### config.mk
export PLATFORM = asap7
export DESIGN_NAME = wildcard_seq_detector_flat
export DESIGN_NICKNAME = d
export VERILOG_FILES = /design/src/rtl/wildcard_seq_detector_if.sv /design/src/rtl/wildcard_seq_detector.sv /design/src/flat_wrapper.sv
export SDC_FILE = /design/constraint.sdc
export NUM_CORES = 1
export LEC_CHECK = 0
export ABC_CLOCK_PERIOD_IN_PS = 530
export BUFFER_PORTS_ARGS = -buffer_cell BUFx2_ASAP7_75t_R
export CAP_MARGIN = 20
export CORE_AREA = 1 1 10 12.5
export CORNER = TC
export CTS_CLUSTER_SIZE = 24
export DETAILED_ROUTE_END_ITERATION = 10
export DIE_AREA = 0 0 11 13.5
export PLACE_DENSITY = 0.77
export REMOVE_ABC_BUFFERS = 1
export SYNTH_ARGS = -nofsm -noshare
export SYNTH_HDL_FRONTEND = slang
export SYNTH_SLANG_ARGS = --single-unit
export TNS_END_PERCENT = 50
### constraint.sdc
# times in ps, capacitances in fF
create_clock -name i_clk -period 530 [get_ports i_clk]
set_input_delay 106 -clock i_clk [delete_from_list [all_inputs] [get_ports i_clk]]
set_output_delay 106 -clock i_clk [all_outputs]
set_load 1 [all_outputs]
### src/rtl/wildcard_seq_detector_if.sv
// Config, input-beat, hit-handshake and status bundle for wildcard_seq_detector.
// slave = detector side, master = driver/consumer side.
interface wildcard_seq_detector_if #(
    parameter int DATA_W = 8,
    parameter int CNT_W  = 8
);
    logic              i_cfg_we;
    logic [3:0]        i_cfg_addr;
    logic [DATA_W-1:0] i_cfg_pattern;
    logic [DATA_W-1:0] i_cfg_mask;
    logic              o_cfg_err;
    logic              i_in_valid;
    logic              o_in_ready;
    logic [DATA_W-1:0] i_in_data;
    logic              o_hit_valid;
    logic              i_hit_ready;
    logic [3:0]        o_state;
    logic [CNT_W-1:0]  o_hit_count;

    modport slave (
        input  i_cfg_we, i_cfg_addr, i_cfg_pattern, i_cfg_mask,
        input  i_in_valid, i_in_data, i_hit_ready,
        output o_cfg_err, o_in_ready, o_hit_valid, o_state, o_hit_count
    );

    modport master (
        output i_cfg_we, i_cfg_addr, i_cfg_pattern, i_cfg_mask,
        output i_in_valid, i_in_data, i_hit_ready,
        input  o_cfg_err, o_in_ready, o_hit_valid, o_state, o_hit_count
    );
endinterface

### src/rtl/wildcard_seq_detector.sv
// Detects entry0..entry[DEPTH-1] on consecutive accepted beats using masked compare.
// Define WILDCARD_SEQ_OVERLAP_EN to re-check the final beat of a hit against entry 0.
module wildcard_seq_detector #(
    parameter int DATA_W = 8,
    parameter int DEPTH  = 4,
    parameter int CNT_W  = 8
) (
    input logic                  i_clk,
    input logic                  i_rst,
    wildcard_seq_detector_if.slave bus
);
    localparam int IDX_W = (DEPTH > 1) ? $clog2(DEPTH) : 1;
    localparam logic [IDX_W-1:0] LAST_IDX = IDX_W'(DEPTH - 1);

    logic [DATA_W-1:0] pattern_q [DEPTH];
    logic [DATA_W-1:0] mask_q    [DEPTH];
    logic [IDX_W-1:0]  state_q;
    logic              hit_valid_q;
    logic              cfg_err_q;
    logic [CNT_W-1:0]  hit_count_q;

    logic accept;
    logic addr_ok;
    logic match_cur;
    logic match_first;
    logic [IDX_W-1:0] after_hit;

    always_comb begin
        accept      = bus.i_in_valid && !hit_valid_q;
        addr_ok     = ({1'b0, bus.i_cfg_addr} < 5'(DEPTH));
        match_cur   = (((bus.i_in_data ^ pattern_q[state_q]) & ~mask_q[state_q]) == '0);
        match_first = (((bus.i_in_data ^ pattern_q[0]) & ~mask_q[0]) == '0);
`ifdef WILDCARD_SEQ_OVERLAP_EN
        after_hit   = match_first ? IDX_W'(1) : '0;
`else
        after_hit   = '0;
`endif
    end

    always_ff @(posedge i_clk) begin
        if (i_rst) begin
            for (int unsigned k = 0; k < DEPTH; k++) begin
                pattern_q[k] <= '0;
                mask_q[k]    <= '0;
            end
            state_q     <= '0;
            hit_valid_q <= 1'b0;
            cfg_err_q   <= 1'b0;
            hit_count_q <= '0;
        end else begin
            cfg_err_q <= bus.i_cfg_we && !addr_ok;

            if (hit_valid_q && bus.i_hit_ready)
                hit_valid_q <= 1'b0;

            // A valid config write overrides any beat accepted on the same edge.
            if (bus.i_cfg_we && addr_ok) begin
                pattern_q[bus.i_cfg_addr[IDX_W-1:0]] <= bus.i_cfg_pattern;
                mask_q[bus.i_cfg_addr[IDX_W-1:0]]    <= bus.i_cfg_mask;
                state_q                              <= '0;
            end else if (accept) begin
                if (match_cur) begin
                    if (state_q == LAST_IDX) begin
                        hit_valid_q <= 1'b1;
                        state_q     <= after_hit;
                        if (hit_count_q != '1)
                            hit_count_q <= hit_count_q + 1'b1;
                    end else begin
                        state_q <= state_q + 1'b1;
                    end
                end else begin
                    state_q <= match_first ? IDX_W'(1) : '0;
                end
            end
        end
    end

    assign bus.o_in_ready  = !hit_valid_q;
    assign bus.o_hit_valid = hit_valid_q;
    assign bus.o_cfg_err   = cfg_err_q;
    assign bus.o_state     = 4'(state_q);
    assign bus.o_hit_count = hit_count_q;
endmodule

### src/flat_wrapper.sv
// flat-port wrapper written by rule: the top's interface ports become plain ports
module wildcard_seq_detector_flat 
#(
    parameter int DATA_W = 8,
    parameter int DEPTH  = 4,
    parameter int CNT_W  = 8
)
  (i_clk, i_rst, bus_i_cfg_we, bus_i_cfg_addr, bus_i_cfg_pattern, bus_i_cfg_mask, bus_i_in_valid, bus_i_in_data, bus_i_hit_ready, bus_o_cfg_err, bus_o_in_ready, bus_o_hit_valid, bus_o_state, bus_o_hit_count);
  wildcard_seq_detector_if #(.DATA_W(DATA_W), .CNT_W(CNT_W)) bus_i ();
  input logic i_clk;
  input logic i_rst;
  input wire logic [$bits(bus_i.i_cfg_we)-1:0] bus_i_cfg_we;
  input wire logic [$bits(bus_i.i_cfg_addr)-1:0] bus_i_cfg_addr;
  input wire logic [$bits(bus_i.i_cfg_pattern)-1:0] bus_i_cfg_pattern;
  input wire logic [$bits(bus_i.i_cfg_mask)-1:0] bus_i_cfg_mask;
  input wire logic [$bits(bus_i.i_in_valid)-1:0] bus_i_in_valid;
  input wire logic [$bits(bus_i.i_in_data)-1:0] bus_i_in_data;
  input wire logic [$bits(bus_i.i_hit_ready)-1:0] bus_i_hit_ready;
  output wire logic [$bits(bus_i.o_cfg_err)-1:0] bus_o_cfg_err;
  output wire logic [$bits(bus_i.o_in_ready)-1:0] bus_o_in_ready;
  output wire logic [$bits(bus_i.o_hit_valid)-1:0] bus_o_hit_valid;
  output wire logic [$bits(bus_i.o_state)-1:0] bus_o_state;
  output wire logic [$bits(bus_i.o_hit_count)-1:0] bus_o_hit_count;
  assign bus_i.i_cfg_we = bus_i_cfg_we;
  assign bus_i.i_cfg_addr = bus_i_cfg_addr;
  assign bus_i.i_cfg_pattern = bus_i_cfg_pattern;
  assign bus_i.i_cfg_mask = bus_i_cfg_mask;
  assign bus_i.i_in_valid = bus_i_in_valid;
  assign bus_i.i_in_data = bus_i_in_data;
  assign bus_i.i_hit_ready = bus_i_hit_ready;
  assign bus_o_cfg_err = bus_i.o_cfg_err;
  assign bus_o_in_ready = bus_i.o_in_ready;
  assign bus_o_hit_valid = bus_i.o_hit_valid;
  assign bus_o_state = bus_i.o_state;
  assign bus_o_hit_count = bus_i.o_hit_count;
  wildcard_seq_detector #(.DATA_W(DATA_W), .DEPTH(DEPTH), .CNT_W(CNT_W)) u_core (.i_clk(i_clk), .i_rst(i_rst), .bus(bus_i));
endmodule
==> results.md, run 1 <==
- Outcome: completed
- Setup crit start kind: flop
- Total grt overflow: 0
- Clock share of power: 32.6%
- Crit path kind: reg -> reg
- Cells after DPL: 515
- Syn Inst Count: 407
- R2r worst-path depth: 7
- Drt pass-1 iters: 4
- Fin. Hold Viols: 0
- I/O pins: 48
- Clock latency at the later pin of the worst-skew pair: 64 ps
- Mapped cell area: 54.3 µm²
- Area Growth Syn to Fin: 10.2%
- Syn_area_per_cell: 0.133 µm²
- Die extent in y: 13.5 µm
- Commonest non-fill, non-tap cell in the layout: DFFHQNx1
- Tmin final: 422 ps
- Port bufs: 45
- Worst EP arrival: 483 ps
- Post-route setup TNS: 0 ps
- Routed WL: 972 µm
- Peak supply drop: 2230 µV
- TritonCTS Buffers: 9
- Vias in the first global route: 3444
- CTS clk-pin slew, worst paths: 22 ps
- Crit Path Max Fanout: 16
- GRT Total Usage: 8.38%
- First-pass GRT wire length: 1.59 mm
- Htree depth: 3
- Hold_buf cts: 0
- Sinks on the clock net: 78
- PwrDens: 5370 mW/mm²
- Fin nets: 475
- Pre-CTS setup slack: 92.7 ps
- Setup-failing EPs final: 0
- CTS max path bufs: 2
- MaxCap Viol Count: 0
- Post-CTS Setup Bufs: 0
- Core Util, Final: 58.8%
- Reg2Reg Setup Slack: 108 ps
- Ant diodes: 0
- Crit path required time: 591 ps
- Yosys warns: 1
- Most frequent cells in the layout: 78 x DFFHQNx1, 49 x BUFx2, 48 x INVx1
- Slew HR: 35.2%
- Slew Limit Fails: 0
- CTS tree: built
- Reg power frac: 56.3%
- Vias per cell: 6.75
- RSZ-0062 raised after global routing: false
- DR vias: 3584
- Critical Path End Type: flop
- CTS Root Buffer Type: BUFx4
- Capturing point of the worst reg2reg path: u_core.bus.o_hit_count[6]
- DRC viols: 0
- Initial Utilization: 53.4%
- WL per Instance: 1.83 µm
- Initial DRC Count: 100
- Register area share after synthesis: 41.9%
- Power Internal: 244 µW
- DP HPWL: 682 µm
- Core Area: 102 µm²
- # fillers: 571
- Final ANT Viol Nets: 0
- Share of cells above drive strength 1: 33.8%
- Combinational share of power: 11.1%
- Die X: 11 µm
- Synthesized flop and latch total: 78
- Sw Pwr: 77.0 µW
- Sw Share: 24.0%
- Largest net degree at the start of global routing: 56
- Leak: 55.0 nW
- Period Utilization, post-route: 79.6%
- Row cnt: 42
- Worst Skew: 4.41 ps
- Worst Setup EP: u_core.bus.o_hit_count[6]
- Synth unique cells: 28
- Non-filler cells, final: 531
- Die ar.: 149 µm²
- Worst-margin pin slew: 207 ps
- Worst Hold Class: reg -> reg
- Resize count post-CTS: 0
- Fmax: 2.37 GHz
- Total Power: 321 µW
- RePlAce Congestion: 0.565
- Worst setup margin: 108 ps
-- kinds of logic (layout without fill, tap and decap cells) --
logic type / after synthesis / after routing / synth area share, %
AND/OR/NAND/NOR: 94 / 94 / 15.7
buffers and inverters: 75 / 114 / 7.90
flip-flops: 78 / 78 / 41.9
AO/OA/AOI/OAI: 127 / 127 / 24.9
XOR/XNOR: 32 / 32 / 9.49
other: 1 / 2 / 0.0806
-- worst min path at each step --
stage / startpoint / end / slack [ps] / depth (start not counted)
6_report: u_core.bus.o_hit_count[7] / u_core.bus.o_hit_count[7] / 60 / 1
5_1_grt: u_core.bus.o_hit_count[7] / u_core.bus.o_hit_count[7] / 61 / 1
4_1_cts: u_core.bus.o_hit_count[7] / u_core.bus.o_hit_count[7] / 60 / 1
3_5_place_dp: u_core.bus.o_hit_count[7] / u_core.bus.o_hit_count[7] / 60 / 1
3_3_place_gp: u_core.bus.o_hit_count[7] / u_core.bus.o_hit_count[7] / 58 / 1
2_1_floorplan: u_core.bus.o_hit_count[7] / u_core.bus.o_hit_count[7] / 56 / 1
-- area by class of cell --
cell class	instances	area (µm²)	share of cell area [%]
multi-input combinational	253	27.2	45.4
inverter	49	2.16	3.61
clock buffer	16	1.56	2.61
tap	84	2.45	4.10
sequential	78	22.7	38.0
tie	2	0.0875	0.146
timing repair buffer	49	3.63	6.07
-- flip-flops by register name (all words and copies together), names as in the netlist, named ones only --
name	count
u_core.bus.o_hit_valid	1
u_core.state_q	2
u_core.bus.o_cfg_err	1
u_core.mask_q	32
u_core.bus.o_hit_count	8
u_core.pattern_q	32
-- power by group through the flow --
stage | Clock [mW] | Combinational [mW] | Sequential (mW)
3_5_place_dp | 0 | 0.0355 | 0.188
4_1_cts | 0.105 | 0.0356 | 0.181
5_1_grt | 0.111 | 0.0372 | 0.181
2_1_floorplan | 0 | 0.0224 | 0.188
6_report | 0.105 | 0.0357 | 0.181
3_3_place_gp | 0 | 0.0352 | 0.188
-- through the flow --
step	hold slack [ps]	cell area (µm²)
after global placement	58.4	58.2
after floorplan	55.9	52.2
final	59.6	59.8
after detailed placement	60.5	58.2
after CTS	60.4	59.8
after global routing	61.0	59.8
-- cells in the mapped netlist (all sizes together) --
cell | instances | area, µm²
OA211 | 7 | 0.816
OR5 | 4 | 0.467
TIELO | 1 | 0.0437
NAND2 | 5 | 0.437
INV | 49 | 2.16
AO22 | 3 | 0.394
AO21 | 35 | 3.06
NOR3 | 1 | 0.160
OR4 | 7 | 0.714
AND3 | 36 | 3.15
NOR2 | 4 | 0.350
DFFHQN | 78 | 22.7
OAI21 | 40 | 4.67
OA31 | 1 | 0.219
XNOR2 | 32 | 5.15
AO32 | 3 | 0.350
AOI21 | 2 | 0.233
AND2 | 6 | 0.525
OA21 | 35 | 3.57
OR3 | 25 | 2.19
AO222 | 1 | 0.175
OR2 | 4 | 0.350
BUF | 26 | 2.13
AND4 | 2 | 0.204
-- critical path: stages (launching register included) --
cell and delay [ps]:
DFFHQNx1 88, INVx2 48, AO32x1 40, OR5x1 48, OR4x1 42, AO21x1 65
OR3x1 49, OA211x2 34
-- routing by layer --
metal  routed length (µm)  global-route usage (%)  vias up  share of wire, %
M7                      0                       0        -                 0
M6                      0                       0        0                 0
M5                     40                    3.85        2               4.1
M4                     62                    1.99       35               6.4
M3                    498                    17.8      160                51
M2                    370                    17.2     1934                38
M1                      -                       -     1453                 -
Power figures use the tool's default switching activity.
==> inputs of run 2 (changes only) <==
- ABC_CLOCK_PERIOD_IN_PS: 530 -> 420
- clock period: 530 -> 420 ps (I/O delays scaled with it)
==> results.md, run 2 (synthesized netlist as in run 1, its figures left out) <==
- PwrDens: 6770 mW/mm² (+26%)
- GRT Total Usage: 8.31% (-0.063 points)
- Leak: 55.7 nW (+1.1%)
- Fin nets: 477 (+0.42%)
- Routed WL: 965 µm (-0.72%)
- Reg2Reg Setup Slack: 52 ps (-57 ps)
- Worst EP arrival: 421 ps (-62 ps)
- CTS tree: built
- Resize count post-CTS: 0 (unchanged)
- Row cnt: 42 (unchanged)
- Initial Utilization: 53.4% (unchanged)
- Vias per cell: 6.74 (about the same)
- Clock latency at the later pin of the worst-skew pair: 64 ps (about the same)
- Largest net degree at the start of global routing: 56 (unchanged)
- Total Power: 407 µW (+27%)
- Core Util, Final: 59.1% (+0.23 points)
- I/O pins: 48 (unchanged)
- Commonest non-fill, non-tap cell in the layout: DFFHQNx1
- Worst Setup EP: u_core.bus.o_hit_count[4]
- Crit Path Max Fanout: 11 (-5)
- Htree depth: 3 (unchanged)
- Ant diodes: 0 (unchanged)
- Area Growth Syn to Fin: 10.7%
- Worst-margin pin slew: 191 ps (-16.6 ps)
- MaxCap Viol Count: 0 (unchanged)
- Share of cells above drive strength 1: 34.1% (+0.29 points)
- Total grt overflow: 0 (unchanged)
- Hold_ws: 42.6 ps (-17.0 ps)
- Outcome: completed
- Crit path kind: reg -> reg
- Setup crit start kind: flop
- TritonCTS Buffers: 9 (unchanged)
- Die ar.: 149 µm² (unchanged)
- Period Utilization, post-route: 87.7% (+8.1 points)
- Post-CTS Setup Bufs: 0 (unchanged)
- Most frequent cells in the layout: 78 x DFFHQNx1, 48 x INVx1, 48 x BUFx2
- Port bufs: 45 (unchanged)
- DP HPWL: 683 µm (about the same)
- Hold_buf cts: 0 (unchanged)
- Post-route setup TNS: 0 ps (unchanged)
- WL per Instance: 1.81 µm (-1.1%)
- Initial DRC Count: 60 (-40%)
- Worst Hold Class: in -> reg
- Pre-CTS setup slack: 23.2 ps (-69.5 ps)
- CTS max path bufs: 2 (unchanged)
- Peak supply drop: 2340 µV (+4.8%)
- RSZ-0062 raised after global routing: false
- Worst Skew: 3.53 ps (-0.879 ps)
- Crit path required time: 472 ps (-119 ps)
- Setup-failing EPs final: 0 (unchanged)
- DRC viols: 0 (unchanged)
- Capturing point of the worst reg2reg path: u_core.bus.o_hit_count[4]
- RePlAce Congestion: 0.565 (about the same)
- CTS Root Buffer Type: BUFx4
- DR vias: 3594 (+0.28%)
- Fmax: 2.71 GHz (+15%)
- Slew HR: 40.4% (+5.2 points)
- Vias in the first global route: 3530 (+2.5%)
- Critical Path End Type: flop
- Drt pass-1 iters: 4 (unchanged)
- CTS clk-pin slew, worst paths: 25 ps (+2 ps)
- Final ANT Viol Nets: 0 (unchanged)
- Sinks on the clock net: 78 (unchanged)
- R2r worst-path depth: 9 (+2)
- Core Area: 102 µm² (unchanged)
- Slew Limit Fails: 0 (unchanged)
- Die extent in y: 13.5 µm (unchanged)
- Worst setup margin: 51.6 ps (-56.5 ps)
- Fin. Hold Viols: 0 (unchanged)
- First-pass GRT wire length: 1.59 mm (+0.25%)
- Die X: 11 µm (unchanged)
- Tmin final: 368 ps (-53.5 ps)
[run 2: cell count changes in the layout (fill, tap and decap cells not counted)]
cell and delta:
INVx3 +3, BUFx2 -1, BUFx3 +1, BUFx4f -3
BUFx10 +1, BUFx6f +1
[run 2: power by group]
group	switching (mW)	total [mW]	leakage, nW	internal, mW
sequential	0.00333	0.228	17.1	0.225
combinational	0.0222	0.0453	36.7	0.0231
clock	0.0753	0.134	1.82	0.0583
[run 2: worst max-delay path: stages, from the launching register on]
cell      delay (ps)
DFFHQNx1          70
BUFx3             33
AND2x2            21
AO32x1            28
OR5x1             44
OR4x1             41
AO21x1            35
BUFx3             37
OAI21x1           17
OA211x2           28
[run 2: per-stage QoR]
step | area [µm²] | cells
after floorplan | 52.2 | 382
after CTS | 60.0 | 533
after global routing | 60.0 | 533
after detailed placement | 58.5 | 517
after global placement | 58.5 | 517
final | 60.0 | 533
[run 2: cell type report]
class	count	area [µm²]
well taps	84	2.45
tie cells	2	0.0875
clock inverters	3	0.219
repair buffers	51	3.86
multi-input cells	253	27.2
flip-flops and latches	78	22.7
inverters	49	2.16
clock buffers	13	1.34
fillers	540	41.6
[run 2: per-layer routing]
metal  wire (µm)  track usage [%]
M2           370             17.5
M3           480             16.9
M4            62             2.34
M5            51             3.97
M6             0                0
M7             0                0
[run 2: worst min path at each step]
stage                                          from                         to  slack [ps]  cells past startpoint
after floorplan           u_core.bus.o_hit_count[7]  u_core.bus.o_hit_count[7]          56                      1
after global placement    u_core.bus.o_hit_count[7]  u_core.bus.o_hit_count[7]          59                      1
after detailed placement  u_core.bus.o_hit_count[7]  u_core.bus.o_hit_count[7]          60                      1
after CTS                      bus_i_cfg_pattern[0]     u_core.pattern_q[2][0]          42                      2
after global routing           bus_i_cfg_pattern[0]     u_core.pattern_q[2][0]          40                      2
final                          bus_i_cfg_pattern[0]     u_core.pattern_q[2][0]          43                      2
==> inputs of run 3 (changes only) <==
- ABC_AREA: unset -> 1
- CORE_AREA: 1 1 10 12.5 -> 1 1 11.1 13.8
- DIE_AREA: 0 0 11 13.5 -> 0 0 12.1 14.8
- PLACE_DENSITY: 0.77 -> 0.76
==> results.md, run 3 <==
- Outcome: completed
- Die extent in y: 14.8 µm (+9.6%)
- Crit Path Max Fanout: 26 (+15)
- Non-filler cells, final: 703 (+32%)
- Fin. Hold Viols: 0 (unchanged)
- Top_reg_cell synth: DFFHQNx1
- Synthesized flop and latch total: 78 (unchanged)
- Fmax: 2.71 GHz (-0.34%)
- DP HPWL: 968 µm (+42%)
- Ant diodes: 0 (unchanged)
- I/O pins: 48 (unchanged)
- Initial DRC Count: 125 (+110%)
- Total grt overflow: 0 (unchanged)
- Commonest non-fill, non-tap cell in the layout: INVx1
- Reg power frac: 50.3% (-5.7 points)
- CTS clk-pin slew, worst paths: 25 ps (about the same)
- CTS Root Buffer Type: BUFx4
- Worst Hold Class: in -> reg
- Peak supply drop: 2280 µV (-2.8%)
- WL per Instance: 1.90 µm (+5.1%)
- # fillers: 706 (+31%)
- Routed M3 length: 720 µm (+50%)
- Period Utilization, post-route: 88.0% (+0.30 points)
- Syn_area_per_cell: 0.120 µm² (-10%)
- Register area share after synthesis: 33.4% (-8.5 points)
- Combinational share of power: 13.1% (+2.0 points)
- Post-synth top area cell: DFFHQNx1
- Clock share of power: 36.6% (+3.8 points)
- DR vias: 4742 (+32%)
- RePlAce Congestion: 0.543 (-3.9%)
- Mapped cell area: 68.1 µm² (+25%)
- MaxCap Viol Count: 0 (unchanged)
- Slew Limit Fails: 0 (unchanged)
- Worst EP arrival: 431 ps (+10 ps)
- Fin nets: 637 (+34%)
- Slew HR: 55.7% (+15 points)
- Row cnt: 47 (+12%)
- Vias in the first global route: 4669 (+32%)
- Setup-failing EPs final: 0 (unchanged)
- Async S/R FF share, synth: 0% (unchanged)
- Clock latency at the later pin of the worst-skew pair: 65 ps (about the same)
- Final ANT Viol Nets: 0 (unchanged)
- Top cell type's share of synthesized area: 33.4% (-8.5 points)
- Port bufs: 45 (unchanged)
- Post-route setup TNS: 0 ps (unchanged)
- Top post-synthesis cells by count: 106 x INVx1, 78 x DFFHQNx1, 70 x NAND2x1, 48 x NOR2x1, 36 x OAI21x1
- Area Growth Syn to Fin: 8.42%
- Die ar.: 179 µm² (+21%)
- M4 WL: 107 µm (+73%)
- Worst-margin pin slew: 142 ps (-49.1 ps)
- Min-delay src: bus_i_cfg_we
- Sw Share: 27.3% (+2.5 points)
- GRT Total Usage: 9.54% (+1.2 points)
- Yosys warns: 1 (unchanged)
- Sinks on the clock net: 78 (unchanged)
- Tmin final: 370 ps (+1.27 ps)
- PwrDens: 6080 mW/mm² (-10%)
- Die X: 12.1 µm (+10%)
- TritonCTS Buffers: 9 (unchanged)
- Post-CTS Setup Bufs: 0 (unchanged)
- Htree depth: 3 (unchanged)
- Top post-synthesis cells by area: DFFHQNx1 33%, NAND2x1 9.0%, INVx1 6.8%, NOR2x1 6.2%, OAI21x1 6.2%
- Leak: 63.0 nW (+13%)
- Hold_buf cts: 0 (unchanged)
- Power Internal: 326 µW (+6.6%)
- Highest Signal Layer: M5
- Cells after DPL: 687 (+33%)
- Synth unique cells: 29 (+3.6%)
- Resize count post-CTS: 0 (unchanged)
- RSZ-0062 raised after global routing: false
- Routed WL: 1.34 mm (+39%)
- Setup crit start kind: flop
- Vias per cell: 6.75 (about the same)
- Count leader, synth: INVx1
- Most frequent cells in the layout: 106 x INVx1, 77 x DFFHQNx1, 70 x NAND2x1
- Crit path required time: 481 ps (+9 ps)
- First-pass GRT wire length: 2.15 mm (+35%)
- M2 wire length: 465 µm (+26%)
- Worst Skew: 3.51 ps (-0.0218 ps)
- Critical Path End Type: flop
- Initial Utilization: 53.4% (about the same)
- Sw Pwr: 122 µW (+21%)
- Crit path kind: reg -> reg
- Share of cells above drive strength 1: 18.9% (-15 points)
- Drt pass-1 iters: 3 (-1)
- CTS tree: built
- Largest net degree at the start of global routing: 35 (-38%)
- DRC viols: 0 (unchanged)
- Core Area: 127 µm² (+25%)
- CTS max path bufs: 2 (unchanged)
- Syn Inst Count: 568 (+40%)
-- run 3: changes by cell type after synthesis, sizes merged, moves of 24 or more --
cell and change:
AO32 +29, AOI21 +24, INV +68, NAND2 +66, NOR2 +54, OA21 -29
OR3 -25, XNOR2 -32
-- run 3: critical path: stages, from the launching register on --
cell      delay (ps)
DFFHQNx3          87
BUFx6f            40
NAND2x1           26
OAI21x1           16
NAND2x1           24
OAI22x1           16
NOR2x1            16
NAND3x1           12
AOI21x1           58
AND3x1            44
NOR2x1            11
-- run 3: cells by family after synthesis --
kind of cell	count (synthesis)	share of synthesized area, %
XOR/XNOR	6	1.41
AND/OR/NAND/NOR	198	29.1
flip-flops	78	33.4
other	1	0.0643
buffers and inverters	147	12.7
AO/OA/AOI/OAI	138	23.3
-- run 3: stage by stage --
step / cell area, µm² / utilization, % / power [mW] / worst slack [ps] / hold slack (ps)
final: 73.8 / 57.9 / 0.448 / 50.4 / 34.4
after global placement: 71.8 / 56.3 / 0.293 / 64.6 / 63.4
after floorplan: 64.8 / - / 0.275 / -209 / 62.0
after CTS: 73.8 / 57.9 / 0.449 / 53.8 / 33.5
after global routing: 73.8 / 57.9 / 0.460 / 37.6 / 31.1
after detailed placement: 71.8 / 56.3 / 0.294 / 58.2 / 64.1
-- run 3: per-layer routing --
layer  vias up  track usage [%]
M7           -                0
M5           0             3.62
M6           0                0
M2        2568             18.6
M4          39             2.19
M1        1911                -
M3         224             21.5
-- run 3: cell type report --
cell class              count  area, µm²  share of cell area [%]
clock buffers              13       1.75                    2.37
clock inverters             3      0.262                   0.356
inverters                 117       5.34                    7.23
multi-input cells         342       36.6                    49.6
flip-flops and latches     78       22.8                    30.9
well taps                  94       2.74                    3.71
tie cells                   2     0.0875                   0.119
repair buffers             54       4.24                    5.75
-- run 3: path summary, 6_finish.rpt --
check                              end  slack, ps  cells after the start
max          u_core.bus.o_hit_count[5]         50                     10
min               u_core.bus.o_cfg_err         34                      2
max reg2reg  u_core.bus.o_hit_count[5]         50                     10
min reg2reg        u_core.mask_q[1][7]         65                      2
-- run 3: power by group through the flow --
stage / Combinational (mW) / Sequential [mW] / Clock (mW)
after detailed placement: 0.0583 / 0.235 / 0
final: 0.0587 / 0.226 / 0.164
after floorplan: 0.0369 / 0.238 / 0
after global routing: 0.0615 / 0.226 / 0.173
after CTS: 0.0585 / 0.226 / 0.164
after global placement: 0.0576 / 0.235 / 0
